[src/rtl/fpga_exunit.sv]
// fpga_exunit: execution unit fed by the FPGA-unit reservation station.
// Accepts one op per handshake, evaluates it over LATENCY cycles and
// broadcasts exrslt/exdst/kill_spec for exactly one cycle. Ops carrying a
// speculation tag are squashed on a matching mispredict and lose their
// spec bit on a matching correct prediction.
// Optional build macro FPGA_EXU_OUTREG_EN adds one output register stage on
// the broadcast bus (broadcast latency LATENCY+1, issue_ready timing unchanged).
module fpga_exunit #(
  parameter int LATENCY         = 4,
  parameter int DATA_LEN        = 32,
  parameter int RRF_SEL         = 6,
  parameter int SRC_A_SEL_WIDTH = 2,
  parameter int SRC_B_SEL_WIDTH = 2,
  parameter int FUNCT7_WIDTH    = 7,
  parameter int FUNCT3_WIDTH    = 3,
  parameter int SPECTAG_LEN     = 5
) (
  input  logic                       clk,
  input  logic                       reset,
  input  logic                       issue_valid,
  output logic                       issue_ready,
  input  logic [DATA_LEN-1:0]        ex_src1,
  input  logic [DATA_LEN-1:0]        ex_src2,
  input  logic [DATA_LEN-1:0]        imm,
  input  logic [RRF_SEL-1:0]         rrftag,
  input  logic                       dstval,
  input  logic [SRC_A_SEL_WIDTH-1:0] src_a,
  input  logic [SRC_B_SEL_WIDTH-1:0] src_b,
  input  logic [FUNCT7_WIDTH-1:0]    funct7,
  input  logic [FUNCT3_WIDTH-1:0]    funct3,
  input  logic [SPECTAG_LEN-1:0]     spectag,
  input  logic                       specbit,
  input  logic                       prmiss,
  input  logic                       prsuccess,
  input  logic [SPECTAG_LEN-1:0]     prtag,
  input  logic [SPECTAG_LEN-1:0]     specfixtag,
  output logic [DATA_LEN-1:0]        exrslt,
  output logic [RRF_SEL-1:0]         exdst,
  output logic                       kill_spec,
  output logic                       busy
);

  localparam int CNT_W = 5;
  localparam int POP_W = $clog2(DATA_LEN + 1);

  typedef enum logic [1:0] {
    IDLE = 2'd0,
    EXEC = 2'd1,
    WB   = 2'd2
  } state_t;

  state_t               state_reg, state_next;
  logic [CNT_W-1:0]     cnt_reg, cnt_next;

  logic [DATA_LEN-1:0]    result_reg;
  logic [RRF_SEL-1:0]     rrftag_reg;
  logic                   dstval_reg;
  logic [SPECTAG_LEN-1:0] spectag_reg;
  logic                   specbit_reg;

  logic [DATA_LEN-1:0]  wb_rslt_reg;
  logic [RRF_SEL-1:0]   wb_dst_reg;

  logic [DATA_LEN-1:0]        op_a, op_b;
  logic [4:0]                 shamt;
  logic [POP_W-1:0]           pop_cnt;
  logic signed [DATA_LEN-1:0] sra_out;
  logic [DATA_LEN-1:0]        alu_out;

  logic accept, new_kill, take_new, new_specbit;
  logic held_kill, held_specbit_next, kill_now;
  logic unused_funct7;

  // funct7 carries only the add/sub and shift-kind modifier in bit 5
  assign unused_funct7 = ^funct7;

  assign issue_ready = (state_reg == IDLE) | (state_reg == WB);
  assign busy        = (state_reg != IDLE);
  assign accept      = issue_valid & issue_ready;

  // An incoming op whose tag is being killed this cycle is dropped at the door
  assign new_kill    = prmiss & specbit & (|(spectag & specfixtag));
  assign take_new    = accept & ~new_kill;
  assign new_specbit = specbit & ~(~prmiss & prsuccess & (spectag == prtag));

  // The held op is squashed by a matching mispredict while in EXEC or WB
  assign held_kill         = prmiss & specbit_reg & (|(spectag_reg & specfixtag)) & (state_reg != IDLE);
  assign held_specbit_next = specbit_reg & ~(~prmiss & prsuccess & (spectag_reg == prtag));

  // Broadcast is valid only in WB, for an op that writes a register and survives
  assign kill_now = (state_reg != WB) | ~dstval_reg | held_kill;

  // Operand selection
  always_comb begin
    op_a  = (src_a == '0) ? ex_src1 : '0;
    op_b  = (src_b == '0) ? ex_src2 : imm;
    shamt = op_b[4:0];
  end

  assign sra_out = $signed(op_a) >>> shamt;

  // Population count of operand A
  always_comb begin
    pop_cnt = '0;
    for (int i = 0; i < DATA_LEN; i++) begin
      pop_cnt = pop_cnt + POP_W'(op_a[i]);
    end
  end

  // Single-cycle evaluation at issue; the result is then held until broadcast
  always_comb begin
    alu_out = '0;
    case (funct3)
      3'd0: alu_out = funct7[5] ? (op_a - op_b) : (op_a + op_b);
      3'd1: alu_out = op_a << shamt;
      3'd2: alu_out = {{(DATA_LEN-1){1'b0}}, ($signed(op_a) < $signed(op_b))};
      3'd3: alu_out = {{(DATA_LEN-1){1'b0}}, (op_a < op_b)};
      3'd4: alu_out = op_a ^ op_b;
      3'd5: alu_out = funct7[5] ? DATA_LEN'(sra_out) : (op_a >> shamt);
      3'd6: alu_out = op_a | op_b;
      3'd7: alu_out = DATA_LEN'(pop_cnt);
      default: alu_out = '0;
    endcase
  end

  // Next-state and latency-counter logic
  always_comb begin
    state_next = state_reg;
    cnt_next   = cnt_reg;
    case (state_reg)
      IDLE: begin
        if (take_new) begin
          if (LATENCY == 1) begin
            state_next = WB;
          end else begin
            state_next = EXEC;
            cnt_next   = CNT_W'(LATENCY - 1);
          end
        end
      end
      EXEC: begin
        if (held_kill) begin
          state_next = IDLE;
        end else if (cnt_reg == CNT_W'(1)) begin
          state_next = WB;
        end else begin
          cnt_next = cnt_reg - CNT_W'(1);
        end
      end
      WB: begin
        // A back-to-back issue replaces the op being broadcast
        if (take_new) begin
          if (LATENCY == 1) begin
            state_next = WB;
          end else begin
            state_next = EXEC;
            cnt_next   = CNT_W'(LATENCY - 1);
          end
        end else begin
          state_next = IDLE;
        end
      end
      default: state_next = IDLE;
    endcase
  end

  // FSM state and latency counter
  always_ff @(posedge clk or negedge reset) begin
    if (!reset) begin
      state_reg <= IDLE;
      cnt_reg   <= '0;
    end else begin
      state_reg <= state_next;
      cnt_reg   <= cnt_next;
    end
  end

  // Latch the op at accept; otherwise only the spec bit can change
  always_ff @(posedge clk or negedge reset) begin
    if (!reset) begin
      result_reg  <= '0;
      rrftag_reg  <= '0;
      dstval_reg  <= 1'b0;
      spectag_reg <= '0;
      specbit_reg <= 1'b0;
    end else if (take_new) begin
      result_reg  <= alu_out;
      rrftag_reg  <= rrftag;
      dstval_reg  <= dstval;
      spectag_reg <= spectag;
      specbit_reg <= new_specbit;
    end else begin
      specbit_reg <= held_specbit_next;
    end
  end

  // Load the broadcast data on entry to WB so it is valid during WB and held afterwards
  always_ff @(posedge clk or negedge reset) begin
    if (!reset) begin
      wb_rslt_reg <= '0;
      wb_dst_reg  <= '0;
    end else if (state_next == WB) begin
      wb_rslt_reg <= take_new ? alu_out : result_reg;
      wb_dst_reg  <= take_new ? rrftag  : rrftag_reg;
    end
  end

`ifdef FPGA_EXU_OUTREG_EN
  logic [DATA_LEN-1:0]    out_rslt_reg;
  logic [RRF_SEL-1:0]     out_dst_reg;
  logic                   out_kill_reg;
  logic [SPECTAG_LEN-1:0] out_spectag_reg;
  logic                   out_specbit_reg;

  // Extra output stage; carries the op's speculation state so it can still be killed
  always_ff @(posedge clk or negedge reset) begin
    if (!reset) begin
      out_rslt_reg    <= '0;
      out_dst_reg     <= '0;
      out_kill_reg    <= 1'b1;
      out_spectag_reg <= '0;
      out_specbit_reg <= 1'b0;
    end else begin
      out_rslt_reg    <= wb_rslt_reg;
      out_dst_reg     <= wb_dst_reg;
      out_kill_reg    <= kill_now;
      out_spectag_reg <= spectag_reg;
      out_specbit_reg <= held_specbit_next;
    end
  end

  assign exrslt    = out_rslt_reg;
  assign exdst     = out_dst_reg;
  assign kill_spec = out_kill_reg | (prmiss & out_specbit_reg & (|(out_spectag_reg & specfixtag)));
`else
  assign exrslt    = wb_rslt_reg;
  assign exdst     = wb_dst_reg;
  assign kill_spec = kill_now;
`endif

endmodule

[config.mk]
export PLATFORM = asap7
export DESIGN_NAME = fpga_exunit
export DESIGN_NICKNAME = d
export VERILOG_FILES = /design/src/rtl/fpga_exunit.sv
export SDC_FILE = /design/constraint.sdc
export NUM_CORES = 1
export LEC_CHECK = 0
export BUFFER_PORTS_ARGS = -buffer_cell BUFx2_ASAP7_75t_R
export CORE_ASPECT_RATIO = 0.6
export CORE_MARGIN = 1.5
export CORE_UTILIZATION = 32
export CORNER = BC
export CTS_CLUSTER_SIZE = 8
export DETAILED_ROUTE_END_ITERATION = 7
export GPL_TIMING_DRIVEN = 1
export PLACE_DENSITY = 0.55
export SYNTH_ARGS = -nofsm -noshare
export SYNTH_HDL_FRONTEND = slang
export SYNTH_SLANG_ARGS = --single-unit
[constraint.sdc]
# times in ps, capacitances in fF
create_clock -name clk -period 760 [get_ports clk]
set_input_delay 76 -clock clk [delete_from_list [all_inputs] [get_ports clk]]
set_output_delay 76 -clock clk [all_outputs]
set_load 2 [all_outputs]
==> results.json, run 1 <==
{
  "yosysMostFrequentCell": "AO21x1",
  "wl_per_cell_um": 3.51,
  "hpwl_um": 6360,
  "drt_wl_total_um": 7950,
  "cts.clk_slew.worst_paths_ps": 14,
  "critPathRequiredTime_ps": 799,
  "cts_buffers": 9,
  "worstPathMaxFanout": 31,
  "synth_top_area_share_pct": 15.7,
  "ys_async_sr_fraction_pct": 100,
  "ioPinCount": 179,
  "cts_setup_buffers": 0,
  "fmax_mhz": 1680,
  "ys_seq_area_share_pct": 15.7,
  "maxSlewHeadroom_pct": 30.0,
  "status": "finished, final reports clean",
  "dieWidth_um": 36.6,
  "portBuffers": 172,
  "synth-seq-cells": 90,
  "gr-usage-all-layers_pct": 10.8,
  "viasPerCell": 8.96,
  "startpoint_type": "input pin",
  "rrSetupSlack_ps": 448,
  "synth_comb_area_leader": "compound AO/OA/AOI/OAI gates",
  "die_h_um": 23.2,
  "drv_cap": 0,
  "ctsResizeCount": 0,
  "grt_pass1_vias": 17200,
  "synth-compound-area-share_pct": 38.7,
  "route.vias.total": 20300,
  "synthXorXnorAreaFrac_pct": 6.84,
  "wl_m4_um": 1480,
  "hold_viol": 0,
  "cts.sinks": 90,
  "cp_slowest_cell": "FAx1",
  "wl_m3_um": 3270,
  "rr_worst_depth": 7,
  "ys_types": 48,
  "syn_avg_cell_area_um2": 0.112,
  "postRouteAntennaNets": 0,
  "path_class": "input pin to flop",
  "hold-path-endpoint": "result_reg[5]$_DFF_PN0_",
  "grt_pass1_wl_um": 11100,
  "cts_tree": "built",
  "hold_class": "flop to flop",
  "end_kind": "flop",
  "drtIter0Drc": 623,
  "final.setup.tns_ps": 0,
  "drive_above_1_share_pct": 44.2,
  "clock_latency_ps": 44,
  "routedLengthm2_um": 3000,
  "timing.final.crit_share_pct": 78.4,
  "synthAdderAreaFrac_pct": 4.86,
  "nNetsFinal": 2230,
  "ys_top_cells_by_area": "DFFASRHQNx1, AO21x1, AND2x2, OA21x2, XNOR2x2",
  "skew_ps": 2.85,
  "period_needed_ps": 596,
  "yosys.area_share.simple_pct": 25.4,
  "cpMostUsedCell": "FAx1",
  "syn_area_um2": 217,
  "ctsHoldBuffers": 0,
  "hold_path_depth": 1,
  "ys_warn_count": 1,
  "power_density_nw_per_um2": 5810,
  "synth_flop_cell": "DFFASRHQNx1",
  "r2r_start": "state_reg[0]$_DFF_PN0_",
  "maxSlewViolCount": 0,
  "htree_num_levels": 3,
  "cp_slowest_stage_delay_ps": 60,
  "gp_congestion": 0.663,
  "clockRootBuffer": "BUFx8",
  "netlist_instances": 1928,
  "std_cell_rows": 74,
  "grt_max_degree": 84,
  "critPathArrivalTime_ps": 635,
  "overflow": 0,
  "fp.coreArea_um2": 671,
  "clock_path_buffers": 2,
  "drtPass1Iterations": 5,
  "peakVddDrop_mv": 2.25,
  "diodes": 0,
  "crit_chain": "BUFx2 -> NOR2x2 -> BUFx3 -> AND2x2 -> FAx1 -> INVx1 -> FAx1 -> INVx1 -> FAx1 -> INVx1 -> FAx1 -> INVx1 -> FAx1 -> FAx1 -> FAx1 -> INVx1 -> AO221x1 -> AO221x1 -> AO21x1 -> OA21x2 -> AO21x1",
  "area_growth_pct": 6.87,
  "p_leak_nw": 148,
  "rsz0062_at_grt": "no",
  "hp-start": "result_reg[5]$_DFF_PN0_",
  "setup_violations": 0,
  "start_util_pct": 32.3,
  "synth_top_area_cell": "DFFASRHQNx1",
  "dieArea_um2": 848,
  "ys_top_cells_by_count": "AO21x1, AND2x2, OA21x2, INVx1, NAND2x1",
  "drc": 0,
  "whs_ps": 38.0,
  "worst_pin_slew_ps": 224,
  "r2r-end": "exrslt[1]$_DFFE_PN0P_"
}
worst max path at each step:
stage          slack [ps]      from  cells after the start                     to
3_5_place_dp          123  src_a[0]                     21  exrslt[2]$_DFFE_PN0P_
6_report              164  src_a[0]                     21  exrslt[2]$_DFFE_PN0P_
2_1_floorplan         142  src_a[0]                     24  exrslt[3]$_DFFE_PN0P_
3_3_place_gp          124  src_a[0]                     21  exrslt[2]$_DFFE_PN0P_
4_1_cts               171  src_a[0]                     21  exrslt[2]$_DFFE_PN0P_
5_1_grt               148  src_a[0]                     21  exrslt[2]$_DFFE_PN0P_
cell families after synthesis:
group                    count (synthesis)
AO/OA/AOI/OAI                          758
adder cells (fa/ha/maj)                 72
AND/OR/NAND/NOR                        619
other                                    1
buffers and inverters                  296
XOR/XNOR                                92
flip-flops                              90
report_power, final:
group	switching (mW)	total, mW	internal, mW
Combinational	0.445	0.860	0.415
Sequential	0.0398	0.349	0.309
Clock	0.0722	0.138	0.0654
Total	0.557	1.35	0.789
metal layers:
metal,track usage [%],vias to the layer above,part of all wire (%)
M1,-,7083,-
M2,25.1,11300,38
M3,18.5,1765,41
M4,7.70,174,19
M5,1.68,0,2.5
M6,0,0,0
M7,0,-,0
worst max-delay path: cells and delay by family:
kind / cells / cell delay [ps]
compound gates: 5 / 96
fa+ha+maj: 7 / 256
buf+inv: 7 / 124
simple gates: 2 / 72
layout make-up:
| cell class | count | area [µm²] |
|---|---|---|
| Sequential cell | 90 | 34.1 |
| Inverter | 152 | 6.68 |
| Multi-Input combinational cell | 1541 | 165 |
| Clock inverter | 6 | 0.758 |
| Timing Repair Buffer | 193 | 14.5 |
| Fill cell | 3402 | 439 |
| Tap cell | 186 | 5.42 |
| Tie cell | 90 | 3.94 |
| Clock buffer | 10 | 1.75 |
cell usage in the layout, fill, tap and decap left out, types with 4 or more instances in the layout:
| cell | instances |
|---|---|
| OAI22x1 | 6 |
| OAI21x1 | 16 |
| AOI221x1 | 4 |
| OR2x2 | 68 |
| AND3x1 | 74 |
| AO21x2 | 7 |
| OA211x2 | 92 |
| FAx1 | 15 |
| OA21x2 | 170 |
| NAND2x1 | 125 |
| AO211x2 | 4 |
| AOI21x1 | 39 |
| NOR2x1 | 40 |
| AO221x1 | 78 |
| XNOR2x2 | 71 |
| AO21x1 | 262 |
| DFFASRHQNx1 | 90 |
| AOI22x1 | 5 |
| TIEHIx1 | 90 |
| BUFx8 | 10 |
| XNOR2x1 | 6 |
| BUFx3 | 19 |
| AND2x2 | 199 |
| AO22x1 | 17 |
| AOI211x1 | 13 |
| OR4x1 | 21 |
| INVx1 | 150 |
| OA22x2 | 8 |
| XOR2x2 | 15 |
| OA31x2 | 6 |
| MAJx2 | 57 |
| AO32x1 | 22 |
| OR3x1 | 67 |
| AND4x1 | 14 |
| BUFx2 | 172 |
per-stage QoR:
| step | instances | setup slack [ps] | utilization [%] | cell area (µm²) | power (mW) |
|---|---|---|---|---|---|
| 6_report | 2268 | 164 | 34.5 | 232 | 1.35 |
| 5_1_grt | 2268 | 148 | 34.5 | 232 | 1.39 |
| 4_1_cts | 2268 | 171 | 34.5 | 232 | 1.35 |
| 3_5_place_dp | 2252 | 123 | 34.2 | 229 | 1.21 |
| 3_3_place_gp | 2252 | 124 | 34.2 | 229 | 1.21 |
| 2_1_floorplan | 2017 | 142 | - | 221 | 1.04 |
(Power assumes the default switching activity.)
==> run 2, diff against run 1 <==
--- a/config.mk
+++ b/config.mk
@@ -13,7 +13,7 @@
 export CTS_CLUSTER_SIZE = 8
 export DETAILED_ROUTE_END_ITERATION = 7
 export GPL_TIMING_DRIVEN = 1
-export PLACE_DENSITY = 0.55
+export PLACE_DENSITY = 0.56
 export SYNTH_ARGS = -nofsm -noshare
 export SYNTH_HDL_FRONTEND = slang
 export SYNTH_SLANG_ARGS = --single-unit
==> constraint.sdc (replaced) <==
# times in ps, capacitances in fF
create_clock -name clk -period 520 [get_ports clk]
set_input_delay 52 -clock clk [delete_from_list [all_inputs] [get_ports clk]]
set_output_delay 52 -clock clk [all_outputs]
set_load 2 [all_outputs]
==> run 2 against run 1 <==
Against the previous run: via count up 2.1%; core utilization up 0.68 points; critical path depth up 2; total power up 49%; cell area up 2.0%; register-to-register slack worse by 320 ps; flip-flop and latch count unchanged; clock skew up 1.3 ps; combinational power up 49%; critical endpoint is now exrslt[3]$_DFFE_PN0P_; largest power group unchanged.
==> results.json, run 2 (synthesis results as in run 1) <==
{
  "p_leak_nw": 152,
  "drv_cap": 0,
  "status": "finished, final reports clean",
  "path_class": "input pin to flop",
  "maxSlewViolCount": 0,
  "p_switching_uw": 830,
  "fp.coreArea_um2": 671,
  "portBuffers": 172,
  "grt_max_degree": 68,
  "drt_wl_total_um": 8010,
  "seqPwrFrac_pct": 25.5,
  "gr-usage-all-layers_pct": 10.9,
  "cellInternalPower_mw": 1.18,
  "hold_viol": 0,
  "startpoint_type": "input pin",
  "viasPerCell": 8.96,
  "cts_tree": "built",
  "rsz0062_at_grt": "no",
  "clock_path_buffers": 2,
  "diodes": 0,
  "worst_pin_slew_ps": 220,
  "cts_buffers": 9,
  "cts.clk_slew.worst_paths_ps": 16,
  "power_frac_clock_pct": 10.6,
  "dp.cells": 2297,
  "htree_num_levels": 3,
  "nNetsFinal": 2275,
  "end_kind": "flop",
  "ioPinCount": 179,
  "setup_violations": 0,
  "grt_pass1_wl_um": 11300,
  "hold_class": "input pin to flop",
  "ctsResizeCount": 0,
  "skew_ps": 4.14,
  "drtIter0Drc": 672,
  "drive_above_1_share_pct": 45.4,
  "dieArea_um2": 848,
  "critPathArrivalTime_ps": 541,
  "maxSlewHeadroom_pct": 31.2,
  "ctsHoldBuffers": 0,
  "whs_ps": 17.6,
  "worstPathMaxFanout": 18,
  "route.vias.total": 20700,
  "mostFrequentLayoutCells": "AO21x1, AND2x2, BUFx2",
  "die_h_um": 23.2,
  "p_comb_share_pct": 64.0,
  "fmax_mhz": 1990,
  "power_density_nw_per_um2": 8490,
  "switching_share_pct": 41.4,
  "hpwl_um": 6500,
  "clock_latency_ps": 46,
  "cts_setup_buffers": 0,
  "wl_per_cell_um": 3.46,
  "mostFrequentLayoutCell": "AO21x1",
  "cts.sinks": 90,
  "peakVddDrop_mv": 2.62,
  "dieWidth_um": 36.6,
  "drtPass1Iterations": 4,
  "drc": 0,
  "stdcell_count": 2313,
  "gp_congestion": 0.669,
  "period_needed_ps": 503,
  "final.setup.tns_ps": 0,
  "final_util_pct": 35.2,
  "clockRootBuffer": "BUFx8",
  "area_growth_pct": 8.96,
  "std_cell_rows": 74,
  "start_util_pct": 32.3,
  "nFillCells": 3305,
  "power.total_mw": 2.01,
  "timing.final.crit_share_pct": 96.7,
  "overflow": 0,
  "grt_pass1_vias": 17500,
  "postRouteAntennaNets": 0,
  "critPathRequiredTime_ps": 558
}
==> run 2: cell count changes in the layout (fill, tap and decap cells not counted) <==
cell	delta
BUFx4f	+1
INVx3	-2
INVx4	-1
CKINVDCx6p67	+1
AND2x4	+3
BUFx8	-1
AND2x2	-3
BUFx3	+40
BUFx12	+1
INVx5	+3
CKINVDCx8	-1
BUFx6f	+4
==> run 2: routing by layer <==
layer | wire length (µm) | GRT usage, %
M2 | 2900 | 25.3
M3 | 3360 | 19.1
M4 | 1530 | 7.40
M5 | 209 | 1.73
M6 | 10 | 0
M7 | 0 | 0
==> run 2: worst max-delay path, stage by stage <==
cell	delay, ps
BUFx2	14
NOR2x2	15
BUFx4f	26
NAND2x1	17
INVx2	10
FAx1	32
INVx1	15
FAx1	33
INVx1	14
FAx1	31
BUFx3	19
XNOR2x2	25
XNOR2x2	22
XNOR2x2	27
NAND2x1	12
FAx1	19
FAx1	34
XOR2x2	30
AO221x1	21
AO221x1	23
AO21x1	17
OA21x2	14
AO21x1	16
==> run 2: stage by stage <==
step	instance area [µm²]	setup slack (ps)
after CTS	236	17.8
final	236	17.2
after floorplan	222	-14.9
after global placement	234	-21.6
after detailed placement	234	-30.0
after global routing	236	0.364
==> run 2: cell type report <==
class,instances,area (µm²),area share [%]
multi-input combinational,1541,165,69.7
sequential,90,34.1,14.4
timing repair buffer,238,18.7,7.91
inverter,152,6.68,2.83
tap,186,5.42,2.30
tie,90,3.94,1.67
clock buffer,10,1.81,0.765
clock inverter,6,0.860,0.364
==> run 2: worst paths after layout <==
| path | start | end | slack (ps) | cells past startpoint |
|---|---|---|---|---|
| max | src_a[0] | exrslt[3]$_DFFE_PN0P_ | 17 | 23 |
| min | dstval | dstval_reg$_DFFE_PN0P_ | 18 | 2 |
| max reg2reg | spectag_reg[0]$_DFFE_PN0P_ | exrslt[16]$_DFFE_PN0P_ | 128 | 10 |
| min reg2reg | result_reg[5]$_DFF_PN0_ | result_reg[5]$_DFF_PN0_ | 38 | 1 |
| max in group asynchronous | reset | spectag_reg[4]$_DFFE_PN0P_ | 381 | 2 |
| min in group asynchronous | reset | rrftag_reg[2]$_DFF_PN0_ | 28 | 1 |
==> run 2: power groups by stage <==
stage	Combinational [mW]	Clock [mW]	Sequential (mW)
3_3_place_gp	1.27	0	0.517
4_1_cts	1.28	0.215	0.511
2_1_floorplan	1.02	0	0.511
5_1_grt	1.33	0.224	0.518
3_5_place_dp	1.27	0	0.518
6_report	1.28	0.212	0.511
==> run 3, diff against run 2 <==
--- a/config.mk
+++ b/config.mk
@@ -7,7 +7,6 @@
 export LEC_CHECK = 0
 export BUFFER_PORTS_ARGS = -buffer_cell BUFx2_ASAP7_75t_R
 export CORE_ASPECT_RATIO = 0.6
-export CORE_MARGIN = 1.5
 export CORE_UTILIZATION = 32
 export CORNER = BC
 export CTS_CLUSTER_SIZE = 8
==> run 3 against run 2 <==
Against the previous run: critical path depth decreased by 2; die area decreased by 6.9%; clock skew increased by 0.65 ps; first-iteration DRC count increased by 6.8%; clock-buffer cell count decreased by 1; wire length decreased by 0.86%; sequential power about the same; clock power about the same; worst setup slack improved by 6.4 ps; global-route usage increased by 0.80 points; total power decreased by 0.18%; hold slack got worse by 0.32 ps; largest cell class unchanged.
==> results.json, run 3 (synthesis results as in run 1) <==
{
  "hold_viol": 0,
  "cp_slowest_cell": "FAx1",
  "maxSlewViolCount": 0,
  "p_switching_uw": 834,
  "cts.sinks": 90,
  "worstPathMaxFanout": 4,
  "switching_share_pct": 41.7,
  "drt_wl_total_um": 7940,
  "gp_congestion": 0.676,
  "start_util_pct": 32.4,
  "cts_tree": "built",
  "cellInternalPower_mw": 1.17,
  "critPathRequiredTime_ps": 561,
  "critPathArrivalTime_ps": 537,
  "seqPwrFrac_pct": 25.5,
  "die_h_um": 22.2,
  "mostFrequentLayoutCells": "AO21x1, AND2x2, BUFx2",
  "grt_pass1_vias": 17600,
  "maxSlewHeadroom_pct": 36.0,
  "cp_slowest_stage_delay_ps": 55,
  "std_cell_rows": 74,
  "hold_class": "input pin to flop",
  "dp.cells": 2304,
  "worst_pin_slew_ps": 205,
  "clockRootBuffer": "BUFx8",
  "hpwl_um": 6420,
  "ioPinCount": 179,
  "p_leak_nw": 152,
  "clock_path_buffers": 2,
  "timing.final.crit_share_pct": 95.5,
  "status": "finished, final reports clean",
  "nFillCells": 3304,
  "drv_cap": 0,
  "power_frac_clock_pct": 10.4,
  "gr-usage-all-layers_pct": 11.7,
  "route.vias.total": 20600,
  "nNetsFinal": 2282,
  "cts_buffers": 9,
  "drc": 0,
  "htree_num_levels": 3,
  "cts_setup_buffers": 0,
  "fmax_mhz": 2010,
  "viasPerCell": 8.89,
  "drive_above_1_share_pct": 45.5,
  "crit_chain": "BUFx2 -> XNOR2x2 -> XNOR2x2 -> AND2x2 -> MAJx2 -> NAND2x1 -> FAx1 -> FAx1 -> INVx1 -> FAx1 -> INVx1 -> FAx1 -> BUFx3 -> FAx1 -> FAx1 -> INVx1 -> AO221x1 -> AO221x1 -> AO21x1 -> OA21x2 -> AO21x1",
  "p_comb_share_pct": 64.1,
  "drtPass1Iterations": 4,
  "startpoint_type": "input pin",
  "dieWidth_um": 35.6,
  "path_class": "input pin to flop",
  "period_needed_ps": 496,
  "portBuffers": 172,
  "skew_ps": 4.79,
  "postRouteAntennaNets": 0,
  "final.setup.tns_ps": 0,
  "cts.clk_slew.worst_paths_ps": 16,
  "peakVddDrop_mv": 2.84,
  "mostFrequentLayoutCell": "AO21x1",
  "diodes": 0,
  "end_kind": "flop",
  "power_density_nw_per_um2": 8420,
  "wl_per_cell_um": 3.42,
  "cpMostUsedCell": "FAx1",
  "rrSetupSlack_ps": 185,
  "overflow": 0,
  "setup_violations": 0,
  "ctsHoldBuffers": 0,
  "area_growth_pct": 9.59,
  "fp.coreArea_um2": 670,
  "drtIter0Drc": 718,
  "stdcell_count": 2320,
  "grt_pass1_wl_um": 11100,
  "clock_latency_ps": 47,
  "ctsResizeCount": 0,
  "grt_max_degree": 69,
  "rsz0062_at_grt": "no",
  "dieArea_um2": 789
}
==> run 3: changes by cell type in the layout (fill, tap and decap cells not counted), moves of 2 or more <==
cell and change:
BUFx3 +4, CKINVDCx5p33 +2, INVx5 -3, BUFx6f +4
==> run 3: per-stage QoR <==
stage	setup WS, ps	power, mW	area [µm²]	util (%)	hold WS, ps
floorplan	-14.9	1.53	222	-	35.1
global placement	-18.0	1.78	234	35.0	37.2
detailed placement	-20.9	1.79	234	35.0	36.7
CTS	27.0	2.00	238	35.5	15.5
global route	5.39	2.07	238	35.5	14.7
finish	23.6	2.00	238	35.5	17.3
==> run 3: cell type report <==
| class | count | area (µm²) | area share (%) |
|---|---|---|---|
| flip-flops and latches | 90 | 34.1 | 14.4 |
| repair buffers | 245 | 19.5 | 8.21 |
| clock buffers | 9 | 1.57 | 0.663 |
| multi-input cells | 1541 | 165 | 69.3 |
| tie cells | 90 | 3.94 | 1.66 |
| clock inverters | 7 | 1.63 | 0.687 |
| well taps | 186 | 5.42 | 2.28 |
| inverters | 152 | 6.68 | 2.81 |
==> run 3: worst paths after layout <==
kind / from / end / cells after the start
max: ex_src1[7] / exrslt[2]$_DFFE_PN0P_ / 21
min: dstval / dstval_reg$_DFFE_PN0P_ / 2
max reg2reg: spectag_reg[2]$_DFFE_PN0P_ / exrslt[25]$_DFFE_PN0P_ / 9
min reg2reg: result_reg[5]$_DFF_PN0_ / result_reg[5]$_DFF_PN0_ / 1
max in group asynchronous: reset / spectag_reg[3]$_DFFE_PN0P_ / 2
min in group asynchronous: reset / exdst[4]$_DFFE_PN0P_ / 1
==> run 3: layer usage <==
metal	vias up	wire length, µm	track usage (%)
M1	7189	-	-
M2	11300	2920	26.9
M3	1822	3270	20.3
M4	235	1450	7.98
M5	22	224	1.85
M6	0	71	0.871
M7	-	0	0
==> run 3: critical path, delay by kind of cell <==
family | cells | cell delay, ps
adder cells (fa/ha/maj) | 7 | 250
AO/OA/AOI/OAI | 5 | 92
buffers and inverters | 5 | 70
XOR/XNOR | 2 | 45
AND/OR/NAND/NOR | 2 | 26
==> run 3: power groups by stage <==
stage	clock network (mW)	registers, mW	logic, mW
6_report	0.209	0.510	1.28
5_1_grt	0.220	0.517	1.33
4_1_cts	0.212	0.511	1.28
3_5_place_dp	0	0.518	1.27
3_3_place_gp	0	0.517	1.27
2_1_floorplan	0	0.511	1.02
